[config.mk]
export PLATFORM = ihp-sg13g2
export DESIGN_NAME = wallace_reduce_pipe_flat
export DESIGN_NICKNAME = d
export VERILOG_FILES = /design/src/rtl/wallace_reduce_pipe_if.sv /design/src/rtl/wallace_reduce_pipe.sv /design/src/flat_wrapper.sv
export SDC_FILE = /design/constraint.sdc
export NUM_CORES = 1
export LEC_CHECK = 0
export ABC_AREA = 1
export BUFFER_PORTS_ARGS = -buffer_cell sg13g2_buf_2
export CORE_MARGIN = 22
export CORE_UTILIZATION = 65
export DETAILED_ROUTE_END_ITERATION = 7
export GPL_ROUTABILITY_DRIVEN = 0
export HOLD_SLACK_MARGIN = 0.03
export PLACE_DENSITY = 0.88
export SYNTH_ARGS = -nofsm -noshare
export SYNTH_HDL_FRONTEND = slang
export SYNTH_SLANG_ARGS = --single-unit
[constraint.sdc]
create_clock -name clk -period 1.7 [get_ports clk]
set_input_delay 0.255 -clock clk [delete_from_list [all_inputs] [get_ports clk]]
set_output_delay 0.255 -clock clk [all_outputs]
set_load 0.05 [all_outputs]
[src/rtl/wallace_reduce_pipe_if.sv]
// ---------------------------------------------------------------------------
// wallace_reduce_pipe_if
//
// Purpose: groups the operand-side and row-side handshakes of the
// wallace_reduce_pipe multiplier front end into one bundle.
//
// Signals:
//   in_valid  (master -> slave)  operand pair on a/b is valid
//   in_ready  (slave -> master)  block accepts the pair this cycle
//   a, b      (master -> slave)  8-bit unsigned operands
//   out_valid (slave -> master)  row_s/row_c hold a valid carry-save pair
//   out_ready (master -> slave)  downstream consumes the rows this cycle
//   row_s     (slave -> master)  16-bit carry-save sum row
//   row_c     (slave -> master)  16-bit carry-save carry row, at its weight
//   busy      (slave -> master)  at least one pipeline stage is occupied
//
// The slave modport is the multiplier's view; the master modport is the view
// of whatever surrounds it (operand source plus row consumer).
// ---------------------------------------------------------------------------
interface wallace_reduce_pipe_if;
    logic        in_valid;
    logic        in_ready;
    logic [7:0]  a;
    logic [7:0]  b;
    logic        out_valid;
    logic        out_ready;
    logic [15:0] row_s;
    logic [15:0] row_c;
    logic        busy;

    modport slave (
        input  in_valid,
        input  a,
        input  b,
        input  out_ready,
        output in_ready,
        output out_valid,
        output row_s,
        output row_c,
        output busy
    );

    modport master (
        output in_valid,
        output a,
        output b,
        output out_ready,
        input  in_ready,
        input  out_valid,
        input  row_s,
        input  row_c,
        input  busy
    );
endinterface

[src/rtl/wallace_reduce_pipe.sv]
// ---------------------------------------------------------------------------
// wallace_reduce_pipe
//
// Purpose: pipelined 8x8 unsigned partial-product generator and Wallace-tree
// reducer. Each accepted operand pair leaves as two 16-bit carry-save rows
// (row_s, row_c) whose integer sum is exactly a*b, ready to feed a 16-bit
// carry-lookahead adder with carry-in tied low.
//
// Ports:
//   clk    rising-edge clock
//   rst_n  synchronous active-low reset; clears every stage and holds
//          in_ready low while asserted
//   bus    wallace_reduce_pipe_if.slave
//            in_valid/in_ready/a/b        operand handshake
//            out_valid/out_ready/row_s/row_c  row handshake
//            busy                          any stage occupied
//
// Pipeline:
//   stage 1  eight partial-product rows pp[i] = {8{b[i]}} & a   (v1)
//   stage 2  Wallace levels 1-2: 8 -> 6 -> 4 rows                (v2)
//   stage 3  Wallace levels 3-4: 4 -> 3 -> 2 rows                (v3)
//
// Each stage advances when it is empty or the stage after it advances, so a
// full pipeline accepts and emits on the same edge, and bubbles collapse.
// The only combinational input-to-output path is out_ready -> in_ready.
// ---------------------------------------------------------------------------
module wallace_reduce_pipe (
    input  logic                    clk,
    input  logic                    rst_n,
    wallace_reduce_pipe_if.slave    bus
);

    // 3:2 compressor applied column-wise across three rows. The carry row is
    // returned already shifted to the next column. Because every row stays
    // non-negative and the rows of a level always sum to a*b < 2^16, the bit
    // shifted out of position 15 is provably zero.
    function automatic logic [15:0] fa_sum(input logic [15:0] x,
                                           input logic [15:0] y,
                                           input logic [15:0] z);
        return x ^ y ^ z;
    endfunction

    function automatic logic [15:0] fa_carry(input logic [15:0] x,
                                             input logic [15:0] y,
                                             input logic [15:0] z);
        return ((x & y) | (x & z) | (y & z)) << 1;
    endfunction

    // 2:2 half-adder compressor for a leftover pair of rows.
    function automatic logic [15:0] ha_sum(input logic [15:0] x,
                                           input logic [15:0] y);
        return x ^ y;
    endfunction

    function automatic logic [15:0] ha_carry(input logic [15:0] x,
                                             input logic [15:0] y);
        return (x & y) << 1;
    endfunction

    // ------------------------------------------------------------------
    // Pipeline state
    // ------------------------------------------------------------------
    logic [7:0][7:0]  pp_q,   pp_d;     // stage 1: unshifted partial products
    logic             v1_q,   v1_d;
    logic [3:0][15:0] red4_q, red4_d;   // stage 2: four weighted rows
    logic             v2_q,   v2_d;
    logic [15:0]      rs_q,   rs_d;     // stage 3: carry-save pair
    logic [15:0]      rc_q,   rc_d;
    logic             v3_q,   v3_d;
    logic             busy_q, busy_d;

    // ------------------------------------------------------------------
    // Stall chain: a stage may load when it is empty or its successor
    // is moving on this edge.
    // ------------------------------------------------------------------
    logic adv1, adv2, adv3;

    assign adv3 = !v3_q || bus.out_ready;
    assign adv2 = !v2_q || adv3;
    assign adv1 = !v1_q || adv2;

    assign bus.in_ready = rst_n && adv1;

    // ------------------------------------------------------------------
    // Stage 1 next state: partial-product rows
    // ------------------------------------------------------------------
    always_comb begin
        pp_d = pp_q;
        v1_d = v1_q;
        if (adv1) begin
            // An empty predecessor still loads data here; it is don't-care
            // while v1 is low.
            v1_d = bus.in_valid;
            for (int i = 0; i < 8; i++) begin
                pp_d[i] = {8{bus.b[i]}} & bus.a;
            end
        end
    end

    // ------------------------------------------------------------------
    // Stage 2 next state: Wallace levels 1 and 2 (8 -> 6 -> 4 rows)
    // ------------------------------------------------------------------
    logic [7:0][15:0] lvl0;
    logic [5:0][15:0] lvl1;
    logic [3:0][15:0] lvl2;

    always_comb begin
        for (int i = 0; i < 8; i++) begin
            lvl0[i] = {8'h00, pp_q[i]} << i;
        end

        // Level 1: two full-adder groups of three, one half-adder pair.
        lvl1[0] = fa_sum  (lvl0[0], lvl0[1], lvl0[2]);
        lvl1[1] = fa_carry(lvl0[0], lvl0[1], lvl0[2]);
        lvl1[2] = fa_sum  (lvl0[3], lvl0[4], lvl0[5]);
        lvl1[3] = fa_carry(lvl0[3], lvl0[4], lvl0[5]);
        lvl1[4] = ha_sum  (lvl0[6], lvl0[7]);
        lvl1[5] = ha_carry(lvl0[6], lvl0[7]);

        // Level 2: two full-adder groups of three.
        lvl2[0] = fa_sum  (lvl1[0], lvl1[1], lvl1[2]);
        lvl2[1] = fa_carry(lvl1[0], lvl1[1], lvl1[2]);
        lvl2[2] = fa_sum  (lvl1[3], lvl1[4], lvl1[5]);
        lvl2[3] = fa_carry(lvl1[3], lvl1[4], lvl1[5]);
    end

    always_comb begin
        red4_d = red4_q;
        v2_d   = v2_q;
        if (adv2) begin
            red4_d = lvl2;
            v2_d   = v1_q;
        end
    end

    // ------------------------------------------------------------------
    // Stage 3 next state: Wallace levels 3 and 4 (4 -> 3 -> 2 rows)
    // ------------------------------------------------------------------
    logic [2:0][15:0] lvl3;
    logic [15:0]      lvl4_s, lvl4_c;

    always_comb begin
        // Level 3: one full-adder group; the fourth row passes through.
        lvl3[0] = fa_sum  (red4_q[0], red4_q[1], red4_q[2]);
        lvl3[1] = fa_carry(red4_q[0], red4_q[1], red4_q[2]);
        lvl3[2] = red4_q[3];

        // Level 4: final full-adder group leaves the carry-save pair.
        lvl4_s  = fa_sum  (lvl3[0], lvl3[1], lvl3[2]);
        lvl4_c  = fa_carry(lvl3[0], lvl3[1], lvl3[2]);
    end

    always_comb begin
        rs_d = rs_q;
        rc_d = rc_q;
        v3_d = v3_q;
        if (adv3) begin
            rs_d = lvl4_s;
            rc_d = lvl4_c;
            v3_d = v2_q;
        end
    end

    // busy is registered from the next-state valid flags so that it is a
    // clean flop output rather than an OR of flops.
    assign busy_d = v1_d || v2_d || v3_d;

    // ------------------------------------------------------------------
    // State registers
    // ------------------------------------------------------------------
    always_ff @(posedge clk) begin
        if (!rst_n) begin
            pp_q   <= '0;
            v1_q   <= 1'b0;
            red4_q <= '0;
            v2_q   <= 1'b0;
            rs_q   <= '0;
            rc_q   <= '0;
            v3_q   <= 1'b0;
            busy_q <= 1'b0;
        end else begin
            pp_q   <= pp_d;
            v1_q   <= v1_d;
            red4_q <= red4_d;
            v2_q   <= v2_d;
            rs_q   <= rs_d;
            rc_q   <= rc_d;
            v3_q   <= v3_d;
            busy_q <= busy_d;
        end
    end

    assign bus.out_valid = v3_q;
    assign bus.row_s     = rs_q;
    assign bus.row_c     = rc_q;
    assign bus.busy      = busy_q;

endmodule
[src/flat_wrapper.sv]
// flat-port wrapper written by rule: the top's interface ports become plain ports
module wallace_reduce_pipe_flat 
  (clk, rst_n, bus_in_valid, bus_a, bus_b, bus_out_ready, bus_in_ready, bus_out_valid, bus_row_s, bus_row_c, bus_busy);
  wallace_reduce_pipe_if bus_i ();
  input  logic clk;
  input  logic rst_n;
  input wire logic [$bits(bus_i.in_valid)-1:0] bus_in_valid;
  input wire logic [$bits(bus_i.a)-1:0] bus_a;
  input wire logic [$bits(bus_i.b)-1:0] bus_b;
  input wire logic [$bits(bus_i.out_ready)-1:0] bus_out_ready;
  output wire logic [$bits(bus_i.in_ready)-1:0] bus_in_ready;
  output wire logic [$bits(bus_i.out_valid)-1:0] bus_out_valid;
  output wire logic [$bits(bus_i.row_s)-1:0] bus_row_s;
  output wire logic [$bits(bus_i.row_c)-1:0] bus_row_c;
  output wire logic [$bits(bus_i.busy)-1:0] bus_busy;
  assign bus_i.in_valid = bus_in_valid;
  assign bus_i.a = bus_a;
  assign bus_i.b = bus_b;
  assign bus_i.out_ready = bus_out_ready;
  assign bus_in_ready = bus_i.in_ready;
  assign bus_out_valid = bus_i.out_valid;
  assign bus_row_s = bus_i.row_s;
  assign bus_row_c = bus_i.row_c;
  assign bus_busy = bus_i.busy;
  wallace_reduce_pipe u_core (.clk(clk), .rst_n(rst_n), .bus(bus_i));
endmodule
; ---- After elaboration in Yosys (flattened, before gate mapping)
; Cells that the tools add are included.
[op_classes]
add_sub_neg = 0
multipliers = 0
div = 0
order_cmp = 0
n_eq_ne = 0
n_shift = 0
muxes = 3
n_bitwise = 52
reduce_logical = 9
[op_table]
columns = op, n
row1 = 15-bit AND, 12
row2 = 15-bit bitwise OR, 10
row3 = 16-bit XOR, 7
row4 = 8-bit AND, 8
row5 = 16-bit by 15-bit XOR with 16-bit output, 1
row6 = 14-bit by 15-bit AND with 15-bit output, 1
row7 = 15-bit by 10-bit bitwise OR with 15-bit output, 1
row8 = 15-bit by 13-bit bitwise OR with 15-bit output, 1
row9 = 14-bit by 15-bit XOR with 15-bit output, 1
row10 = 11-bit by 13-bit AND with 13-bit output, 1
row11 = 12-bit by 13-bit AND with 13-bit output, 1
row12 = 12-bit by 13-bit XOR with 13-bit output, 1
row13 = 11-bit by 12-bit AND with 12-bit output, 1
row14 = 11-bit by 12-bit XOR with 12-bit output, 1
row15 = 8-bit by 10-bit AND with 10-bit output, 1
row16 = 9-bit by 10-bit AND with 10-bit output, 1
row17 = 9-bit by 10-bit XOR with 10-bit output, 1
row18 = 8-bit by 9-bit AND with 9-bit output, 1
row19 = 8-bit by 9-bit XOR with 9-bit output, 1
row20 = 1-bit logical OR, 5
row21 = 1-bit logical NOT, 3
row22 = 1-bit 2-to-1 mux, 3
row23 = 1-bit logical AND, 1
[word_totals]
ff_bits = 161
latch_bits = 0
mem_bits_rw = 0
mem_bits_ro = 0
output_inout_bits = 35
n_memories = 0

; ---- Longest topological paths before layout
; Gate-level depths: netlist (run 1).
[logic_depth]
word_depth = 7
depth_mapped = 11

; ---- Worst setup path before layout (run 1)
; Ideal clock, no wire load.
[synth_timing]
path_type = register to register
start = register u_core.v3_q, in the netlist u_core.bus.out_valid
end = register u_core.pp_q, in the netlist u_core.lvl0[56]
arrival_time_ns = 1.322
required_ns = 1.573
path_slack_ns = 0.252
path_stages_with_launch = 11
path_buffers = 3
period_less_slack_ns = 1.448
path_cell_list = dfrbpq_1 > nand2_1 > buf_4 > nor2_2 > inv_2 > nor2_2 > nor2_1 > inv_2 > buf_8 > buf_8 > o21ai_1
[synth_between]
elab_chain_cells = 4
[synth_lines]
columns = element, line
row1 = start: declaration, wallace_reduce_pipe.sv:69  ; logic v3_q, v3_d;
row2 = start signal: assignment, wallace_reduce_pipe.sv:188  ; v3_q <= v3_d;
row3 = 1-bit logical NOT, wallace_reduce_pipe.sv:78  ; assign adv3 = !v3_q || bus.out_ready;
row4 = 1-bit logical OR, wallace_reduce_pipe.sv:78
row5 = 1-bit logical OR, wallace_reduce_pipe.sv:79  ; assign adv2 = !v2_q || adv3;
row6 = 1-bit logical OR, wallace_reduce_pipe.sv:80  ; assign adv1 = !v1_q || adv2;
row7 = end signal: assignment, wallace_reduce_pipe.sv:182  ; pp_q <= pp_d;
row8 = end: declaration, wallace_reduce_pipe.sv:63  ; logic [7:0][7:0] pp_q, pp_d;
; No other way between the ends.
; A chain may end at the register's enable or synchronous reset.

; ---- Worst setup path after layout (run 1)
[layout_timing]
start = register u_core.v3_q, in the netlist u_core.bus.out_valid
end = output bus_in_ready
[layout_between]
elab_chain_cells = 5
[layout_lines]
columns = element, line
row1 = 1-bit logical NOT, wallace_reduce_pipe.sv:78
row2 = 1-bit logical OR, wallace_reduce_pipe.sv:78
row3 = 1-bit logical OR, wallace_reduce_pipe.sv:79
row4 = 1-bit logical OR, wallace_reduce_pipe.sv:80
row5 = 1-bit logical AND, wallace_reduce_pipe.sv:82  ; assign bus.in_ready = rst_n && adv1;
row6 = end: declaration, flat_wrapper.sv:11  ; output wire logic [$bits(bus_i.in_ready)-1:0] bus_in_ready;
; No other way between the ends.

==> flow_metrics.tcl, run 1 <==
set metrics [dict create \
    cts-resized-gates 0 \
    fp.dieH_um 185.3 \
    crit_family "simple AND/OR/NAND/NOR gates" \
    path_max_fanout 4 \
    status "complete, but fails checks" \
    core-area_sq_mm 0.01974 \
    fmax_ghz 0.7187 \
    ys_seq_elements 135 \
    yosysSeqAreaShare_pct 50.98 \
    synth_top_area_cell "dfrbpq_1" \
    numCtsBuffers 49 \
    slew_violations 0 \
    synth_area_per_cell_sq_um 14.96 \
    grt_max_degree 17 \
    routed_wl_um 24760 \
    synth_area_sq_mm 0.01297 \
    clk_pin_slew_ns 0.03 \
    fin_ws_ns 0.3086 \
    setup-tns-final_ns 0 \
    synthCells 867 \
    area_growth_pct 22.66 \
    r2r_cells 8 \
    cp.arrival_ns 1.14 \
    postCtsHoldBufs 0 \
    routedWlPerCell_um 22.16 \
    worst_pin_slew_ns 0.2234 \
    grt_pass1_vias 6227 \
    via_count 6286 \
    fanout_violations 1 \
    power_density_mw_per_mm2 569.4 \
    ios 55 \
    stdcell_count 1117 \
    port_buffers 49 \
    antennaDiodeCount 0 \
    initialDrtViolationCount 294 \
    cp_slowest_cell "dfrbpq_1" \
    period_minus_slack_ns 1.391 \
    root_buffer "buf_8" \
    dp.cells 1061 \
    grt.overflow.total 0 \
    hold_path.class "input pin to flop" \
    crit_top_cell "nor2_2" \
    required_ns 1.44 \
    synth_comb_area_leader "simple AND/OR/NAND/NOR gates" \
    taps 0 \
    clock-sinks 135 \
    globalRouteTotalUtil_pct 9.961 \
    fin_util_pct 80.62 \
    hold_path_depth 3 \
    routed-wl-metal3_um 10680 \
    power_frac_clock_pct 43.5 \
    drt_first_pass_iters 4 \
    setup_violations 0 \
    crit_chain "nand2_1, nor2_2, inv_2, nor2_2, nor2_1, buf_2" \
    synth_compound_gate_area_share_pct 15.05 \
    synth-xor-area-share_pct 6.266 \
    critPathKind "flop to output pin" \
    insertion_delay_ns 0.37 \
    wl_metal4_um 990 \
    initial_core_util_pct 65.73 \
    die_area_sq_mm 0.03433 \
    yosys.area_share.simple_pct 21.15 \
    ys_warn_count 1 \
    slowest_delay_ns 0.18 \
    power.share.combinational_pct 6.4 \
    htree_levels 5 \
    hold_violations 0 \
    yosys-top-cells-area "dfrbpq_1, nand2_1, o21ai_1" \
    pwr-share-seq_pct 50.2 \
    slew_headroom_pct 91.09 \
    synth_cell_types 23 \
    p_leak_nw 352.4 \
    dpl.hpwl_um 17890 \
    cts_tree "done" \
    antenna_found_initial 0 \
    wl_metal2_um 13030 \
    yosys.area.top_type_share_pct 50.98 \
    ant_nets 0 \
    vias_per_cell 5.628 \
    crit_cells 6 \
    place_worst_setup_slack_ns 0.2411 \
    clk_path_buf_depth 3 \
    vdd_drop_max_uv 8383 \
    cap_violations 0 \
    die_x_um 185.3 \
    p_switching_mw 1.594 \
    cts_setup_buffers 0 \
    grt_setup_unrepaired "no" \
    hold_ws_ns 0.08397 \
    violations "max-fanout violations" \
    rows 37 \
    synthMuxAreaShare_pct 0 \
    layout.nets 1132 \
    grt_pass1_wl_um 39260 \
    drive_gt1_share_pct 9.490 \
    swShare_pct 17.60 \
    finClkSkew_ns 0.008886 \
    cp_num_buf_inv 2 \
    p_int_mw 7.465 \
    endpoint_kind "output pin" \
    period_share_pct 81.85 \
    drc 0 \
    critPathLaunchType "flop" \
    synth_ff_type "dfrbpq_1" \
]
## placed cells by master, fill, tap and decap left out
cell      synthesis  final
nand2_1         175    175
xnor2_1          43     43
buf_16            0     16
nor2_2            2      2
nand3_1          61     61
nor4_1            1      1
inv_1            49     56
or2_1             6      6
dfrbpq_1        135    135
xor2_1           13     13
nand2b_1         27     27
tielo             1      5
a21oi_1         102    102
buf_8             4     33
nor3_1           17     17
buf_1            44     65
o21ai_1         109    109
buf_2            10     52
nor2b_1           7      7
inv_2             3      3
nor2_1           51     51
a21o_1            3      3
tiehi             1    135
## state kept, by name (all words and copies together) (netlist names)
register              count
u_core.bus.busy           1
u_core.bus.out_valid      1
u_core.bus.row_c         11
u_core.bus.row_s         16
u_core.lvl0              64
u_core.lvl3               9
u_core.red4_q            31
u_core.v1_q               1
u_core.v2_q               1
## cells in the mapped netlist, drive strengths merged, types with 3 or more instances
cell,count
a21o,3
nand3,61
a21oi,102
nand2,175
xor2,13
nor2,53
nand2b,27
nor2b,7
or2,6
nor3,17
inv,52
o21ai,109
dfrbpq,135
buf,61
xnor2,43
## power by group through the flow
stage          Combinational (mW)  Clock, mW  Sequential (mW)
3_5_place_dp                0.555          0             4.58
4_1_cts                     0.565       3.96             4.55
6_report                    0.576       3.94             4.55
2_1_floorplan               0.375          0             4.62
5_1_grt                     0.639       4.12             4.56
3_3_place_gp                0.539          0             4.57
## worst register-to-register path, stage by stage, from the launching register on
cell and delay, ns:
dfrbpq_1 0.17, nand2_1 0.06, buf_1 0.13, buf_1 0.14, buf_1 0.16, buf_1 0.15
buf_1 0.17, nand3_1 0.14, a21oi_1 0.10
## metal layers
metal	part of all wire, %	track usage (%)
Metal4	4.0	0.1597
Metal5	0.25	0.06207
Metal3	43	15.20
Metal2	53	25.67
## worst paths after layout
path	start	slack [ns]	to
setup / recovery	u_core.bus.out_valid	0.31	bus_in_ready
hold / removal	bus_in_valid	0.08	u_core.v1_q
setup reg to reg	u_core.bus.out_valid	0.34	u_core.bus.row_s[6]
hold reg to reg	u_core.red4_q[2]	0.29	u_core.bus.row_s[2]
## logic make-up after synthesis
logic type	Yosys count
compound gates	214
xor+xnor	56
buf+inv	113
flops	135
other cells	2
simple gates	347
## stage by stage
stage	area, sq um	power [mW]
finish	15910	9.060
global route	15910	9.311
CTS	15910	9.068
detailed placement	14370	5.131
global placement	14370	5.111
floorplan	13970	4.991
## final cells by class
class	instances	area, sq um
Tie cell	140	1016
Multi-Input combinational cell	617	5509
Clock buffer	49	1504
Sequential cell	135	6613
Timing Repair Buffer	117	943.5
Inverter	52	288.5
Clock inverter	7	38.10
Fill cell	758	3825
No activity file was read; power rests on OpenSTA's default activity.
==> run 2: changes to the inputs <==
CORE_UTILIZATION = 60   (was 65)
PLACE_DENSITY = 0.82   (was 0.88)
clock period = 1.3 ns   (was 1.7 ns; I/O delays follow)
==> run 2 against run 1 <==
Effect of this change: first-iteration DRC count fell by 22%; register-to-register slack got worse by 0.23 ns; highest routed layer unchanged; sequential share of layout area decreased by 0.31 points; the run still ends with max-fanout violations unresolved; cell count up 0.36%; die area rose by 6.3%; global-route usage fell by 0.87 points; power increased by 31%; non-clock buffer count grew 4; via count fell by 1.8%; sequential power grew 31%.
==> flow_metrics.tcl, run 2 (synthesized netlist as in run 1, its figures left out) <==
set metrics [dict create \
    finalPower_mw 11.86 \
    dp.cells 1062 \
    setup_violations 0 \
    rows 38 \
    clk_path_buf_depth 3 \
    worst_pin_slew_ns 0.2221 \
    finClkSkew_ns 0.01536 \
    p_switching_mw 2.080 \
    fmax_ghz 0.8196 \
    drive_gt1_share_pct 10.79 \
    design_area_sq_mm 0.01604 \
    grt_max_degree 17 \
    fin_util_pct 76.01 \
    initial_core_util_pct 61.49 \
    vdd_drop_max_uv 19630 \
    hold_path.class "input pin to flop" \
    r2r-start "u_core.bus.out_valid" \
    grt.overflow.total 0 \
    slew_headroom_pct 91.14 \
    power_density_mw_per_mm2 739.4 \
    period_share_pct 93.86 \
    globalRouteTotalUtil_pct 9.088 \
    clock-sinks 135 \
    cap_violations 0 \
    rrSetupSlack_ns 0.11 \
    port_buffers 49 \
    hold_violations 0 \
    largest_reg_flops 64 \
    pwr-share-seq_pct 50.1 \
    status "complete, but fails checks" \
    die_x_um 191.0 \
    critPathLaunchType "flop" \
    fanout_violations 1 \
    initialDrtViolationCount 229 \
    endpoint_kind "output pin" \
    fp.dieH_um 191.0 \
    required_ns 1.11 \
    power_frac_clock_pct 43.4 \
    layout.nets 1136 \
    ios 55 \
    stdcell_count 1121 \
    drt_first_pass_iters 4 \
    area_growth_pct 23.61 \
    insertion_delay_ns 0.37 \
    core-area_sq_mm 0.02110 \
    p_leak_nw 427.7 \
    htree_levels 5 \
    die_area_sq_mm 0.03650 \
    grt_pass1_vias 6352 \
    critPathKind "flop to output pin" \
    r2r-end "u_core.lvl0[17]" \
    slew_violations 0 \
    antenna_found_initial 0 \
    cp-endpoint "bus_in_ready" \
    via_count 6172 \
    routed_wl_um 24260 \
    path_max_fanout 6 \
    place_worst_setup_slack_ns 0.06727 \
    r2r_cells 8 \
    numCtsBuffers 49 \
    root_buffer "buf_8" \
    final_common_cell "nand2_1" \
    routedWlPerCell_um 21.64 \
    period_minus_slack_ns 1.220 \
    violations "max-fanout violations" \
    antennaDiodeCount 0 \
    ant_nets 0 \
    p_int_mw 9.776 \
    drc 0 \
    swShare_pct 17.54 \
    placed_cell_area_sq_mm 0.01444 \
    taps 0 \
    power.share.combinational_pct 6.4 \
    most-common-layout-cells "nand2_1, tiehi, dfrbpq_1, o21ai_1, a21oi_1" \
    vias_per_cell 5.506 \
    cp-startpoint "u_core.bus.out_valid" \
    seq_area_sq_mm 0.006615 \
    fin_ws_ns 0.07983 \
    multi_input_area_sq_mm 0.005516 \
    grt_pass1_wl_um 38800 \
    fillers 899 \
    clk_pin_slew_ns 0.03 \
    cp.arrival_ns 1.03 \
    dpl.hpwl_um 17480 \
    cts_tree "done" \
]
-- run 2: cell count changes in the layout (fill, tap and decap cells not counted), sizes merged --
cell / delta
buf: +3
dlygate4sd3: +1
-- run 2: worst min path at each step --
| stage | start | end | cells past startpoint | slack (ns) |
|---|---|---|---|---|
| after floorplan | u_core.red4_q[2] | u_core.bus.row_s[2] | 2 | 0.27 |
| after global placement | u_core.red4_q[2] | u_core.bus.row_s[2] | 2 | 0.28 |
| after detailed placement | u_core.red4_q[1] | u_core.bus.row_s[1] | 2 | 0.28 |
| after CTS | bus_b[7] | u_core.lvl0[126] | 3 | 0.06 |
| after global routing | bus_b[1] | u_core.lvl0[22] | 3 | 0.05 |
| final | bus_b[2] | u_core.lvl0[38] | 3 | 0.08 |
-- run 2: repair_timing --
item | 4_1_cts | 5_1_grt
hold buffers | 1 | 0
setup endpoints to repair | 1 | 1
gates resized for setup | 1 | 4
pin swaps | 0 | 2
hold endpoints to repair | 1 | 0
setup buffers | 0 | 2
-- run 2: metrics by stage --
step	hold WS (ns)	TNS [ns]
2_1_floorplan	0.2661	0
3_3_place_gp	0.2818	0
3_5_place_dp	0.2843	0
4_1_cts	0.05994	0
5_1_grt	0.04840	-0.001074
6_report	0.07584	0
-- run 2: critical path, stage by stage, from the launching register on --
cell      delay, ns
dfrbpq_1       0.19
nand2_2        0.06
nor2_2         0.07
inv_2          0.07
nor2_2         0.10
nor2_2         0.08
buf_8          0.10
-- run 2: power groups by stage --
stage	logic (mW)	registers (mW)	clock network (mW)
floorplan	0.491	6.04	0
global placement	0.720	5.98	0
detailed placement	0.736	5.98	0
CTS	0.750	5.94	5.18
global route	0.850	5.96	5.38
finish	0.764	5.94	5.15
-- run 2: routing by layer --
layer	GRT usage, %	vias up	routed length, um
Metal5	0	-	5
Metal4	0.1355	2	560
Metal3	15.16	120	11020
Metal2	21.80	2736	12670
Metal1	-	3314	-
-- run 2: area by class of cell --
type | count | share of cell area (%)
sequential | 135 | 41.25
multi-input combinational | 617 | 34.40
clock buffer | 49 | 9.380
timing repair buffer | 121 | 6.585
tie | 140 | 6.336
inverter | 52 | 1.810
clock inverter | 7 | 0.2376
==> run 3: changes to the inputs <==
ABC_AREA = 0   (was 1)
==> run 3 against run 2 <==
Effect of this change: the run still ends with max-fanout violations unresolved; power fell by 0.12%; worst hold slack got worse by 0.023 ns; synthesized cell count fell by 5.4%.
==> flow_metrics.tcl, run 3 <==
set metrics [dict create \
    status "complete, but fails checks" \
    violations "max-fanout violations" \
    clk_path_buf_depth 3 \
    initialDrtViolationCount 326 \
    synth_common_cells "dfrbpq_1, a21oi_1, nand2_1" \
    hold_end "u_core.v1_q" \
    cts_tree "done" \
    placed_cell_area_sq_mm 0.01450 \
    port_buffers 49 \
    insertion_delay_ns 0.37 \
    r2r-end "u_core.lvl0[88]" \
    synthCells 820 \
    drc 0 \
    r2r-start "u_core.bus.out_valid" \
    vdd_drop_max_uv 13790 \
    setup-tns-final_ns 0 \
    finalPower_mw 11.84 \
    design_area_sq_mm 0.01607 \
    setup_violations 0 \
    root_buffer "buf_8" \
    fmax_ghz 0.8036 \
    critPathLaunchType "flop" \
    wl_metal4_um 779 \
    endpoint_kind "output pin" \
    antennaDiodeCount 0 \
    cp_slowest_cell "dfrbpq_2" \
    crit_family "simple AND/OR/NAND/NOR gates" \
    rows 38 \
    synth_cell_types 26 \
    via_count 6194 \
    crit_chain "nor2b_2, and2_2, and2_2, nor2_2, buf_8" \
    r2r_cells 8 \
    die_x_um 191.4 \
    p_leak_nw 421.5 \
    htree_levels 5 \
    hold_violations 0 \
    ios 55 \
    slew_headroom_pct 89.91 \
    required_ns 1.11 \
    rrSetupSlack_ns 0.08 \
    cap_violations 0 \
    hold_ws_ns 0.05275 \
    antenna_found_initial 0 \
    path_max_fanout 2 \
    hp-start "bus_in_valid" \
    period_share_pct 95.72 \
    die_area_sq_mm 0.03664 \
    synth_top_area_cell "dfrbpq_1" \
    most-common-layout-cells "tiehi, dfrbpq_1, a21oi_1, nand2_1, nand3_1" \
    power_density_mw_per_mm2 736.7 \
    crit_top_cell "and2_2" \
    clk_pin_slew_ns 0.03 \
    drt_first_pass_iters 5 \
    area_growth_pct 23.28 \
    routedWlPerCell_um 23.24 \
    taps 0 \
    vias_per_cell 5.789 \
    synth_ff_type "dfrbpq_1" \
    core-area_sq_mm 0.02110 \
    synth_area_per_cell_sq_um 15.90 \
    routed_wl_um 24870 \
    synth_most_common_cell "dfrbpq_1" \
    largest_reg_flops 64 \
    yosysSeqAreaShare_pct 50.72 \
    slowest_delay_ns 0.19 \
    grt_pass1_wl_um 39330 \
    fanout_violations 1 \
    slew_violations 0 \
    layout.nets 1085 \
    wl_metal2_um 13090 \
    initial_core_util_pct 61.80 \
    routed-wl-metal3_um 11000 \
    grt_max_degree 17 \
    yosys-top-cells-area "dfrbpq_1, a21oi_1, xnor2_1" \
    grt_setup_unrepaired "yes" \
    critPathKind "flop to output pin" \
    cp.arrival_ns 1.05 \
    hold_path_depth 3 \
    drive_gt1_share_pct 11.50 \
    fin_util_pct 76.19 \
    ant_nets 0 \
    ys_warn_count 1 \
    synth_area_sq_mm 0.01304 \
    yosys.area.top_type_share_pct 50.72 \
    fp.dieH_um 191.4 \
    period_minus_slack_ns 1.244 \
    clock-sinks 135 \
    globalRouteTotalUtil_pct 9.225 \
    worst_pin_slew_ns 0.2530 \
    ys_seq_elements 135 \
    dpl.hpwl_um 17670 \
    hold_path.class "input pin to flop" \
    numCtsBuffers 49 \
    grt_pass1_vias 6182 \
    final_common_cell "tiehi" \
    finClkSkew_ns 0.01081 \
    cp_num_buf_inv 1 \
    grt.overflow.total 0 \
]
## run 3: cell types whose count changed in the layout (fill, tap and decap cells not counted), sizes merged, moves of 7 or more
cell / before / now
a21oi: 102 / 125
and2: 0 / 9
inv: 59 / 16
nand2: 175 / 122
nand2b: 27 / 0
nand3: 61 / 81
nor2: 53 / 79
nor3: 17 / 28
o21ai: 109 / 50
xnor2: 43 / 64
xor2: 13 / 20
## run 3: worst reg2reg max path, stage delays in order, from the launching register on
cell and delay, ns:
dfrbpq_2 0.18, nor2b_2 0.09, and2_2 0.10, buf_1 0.09, nand2_1 0.09, buf_1 0.17
buf_1 0.14, nand3_1 0.12, a21oi_1 0.11
## run 3: report_power, final
group / switching [mW] / internal [mW]
Combinational: 0.456 / 0.252
Sequential: 0.106 / 5.85
Clock: 1.51 / 3.66
Total: 2.08 / 9.76
## run 3: metal layers
metal   up-vias  share of wire [%]  global-route usage (%)
Metal1     3242                  -                       -
Metal3      150                 44                   14.65
Metal2     2802                 53                   23.22
Metal5        -                  0                       0
Metal4        0                3.1                       0
## run 3: cells by family after synthesis
family                    after synthesis  synth area share (%)
AOI/OAI and AO/OA                     193                 13.94
xor gates and xnor gates               84                 9.352
buffers and inverters                  75                 5.260
DFF                                   135                 50.72
other                                   2                0.1113
and+or+nand+nor                       331                 20.61
## run 3: layout make-up
cell class / instances / area [sq um]
tie cells: 140 / 1016
multi-input cells: 608 / 5732
clock buffers: 49 / 1504
inverters: 9 / 48.99
flip-flops and latches: 135 / 6615
fillers: 898 / 5024
clock inverters: 7 / 38.10
repair buffers: 122 / 1119
## run 3: repair_timing
action	CTS	global route
hold buffers	0	0
pin swaps	0	0
endpoints found under the setup margin	1	40
setup buffers	1	1
gates resized for setup	3	3
## run 3: how the worst max path moves through the flow
stage | start | to | slack, ns | depth (start not counted)
4_1_cts | u_core.bus.out_valid | bus_in_ready | 0.007 | 5
2_1_floorplan | u_core.bus.out_valid | bus_in_ready | 0.05 | 6
6_report | u_core.bus.out_valid | bus_in_ready | 0.06 | 5
3_3_place_gp | bus_out_ready | u_core.lvl0[90] | 0.15 | 8
5_1_grt | u_core.bus.out_valid | bus_in_ready | -0.02 | 5
3_5_place_dp | bus_out_ready | u_core.lvl0[88] | 0.06 | 8
## run 3: per-stage QoR
stage / setup slack [ns] / std cells
final: 0.05565 / 1070
after global routing: -0.01843 / 1070
after CTS: 0.007164 / 1069
after detailed placement: 0.05851 / 1012
after global placement: 0.1513 / 1012
after floorplan: 0.05332 / 958
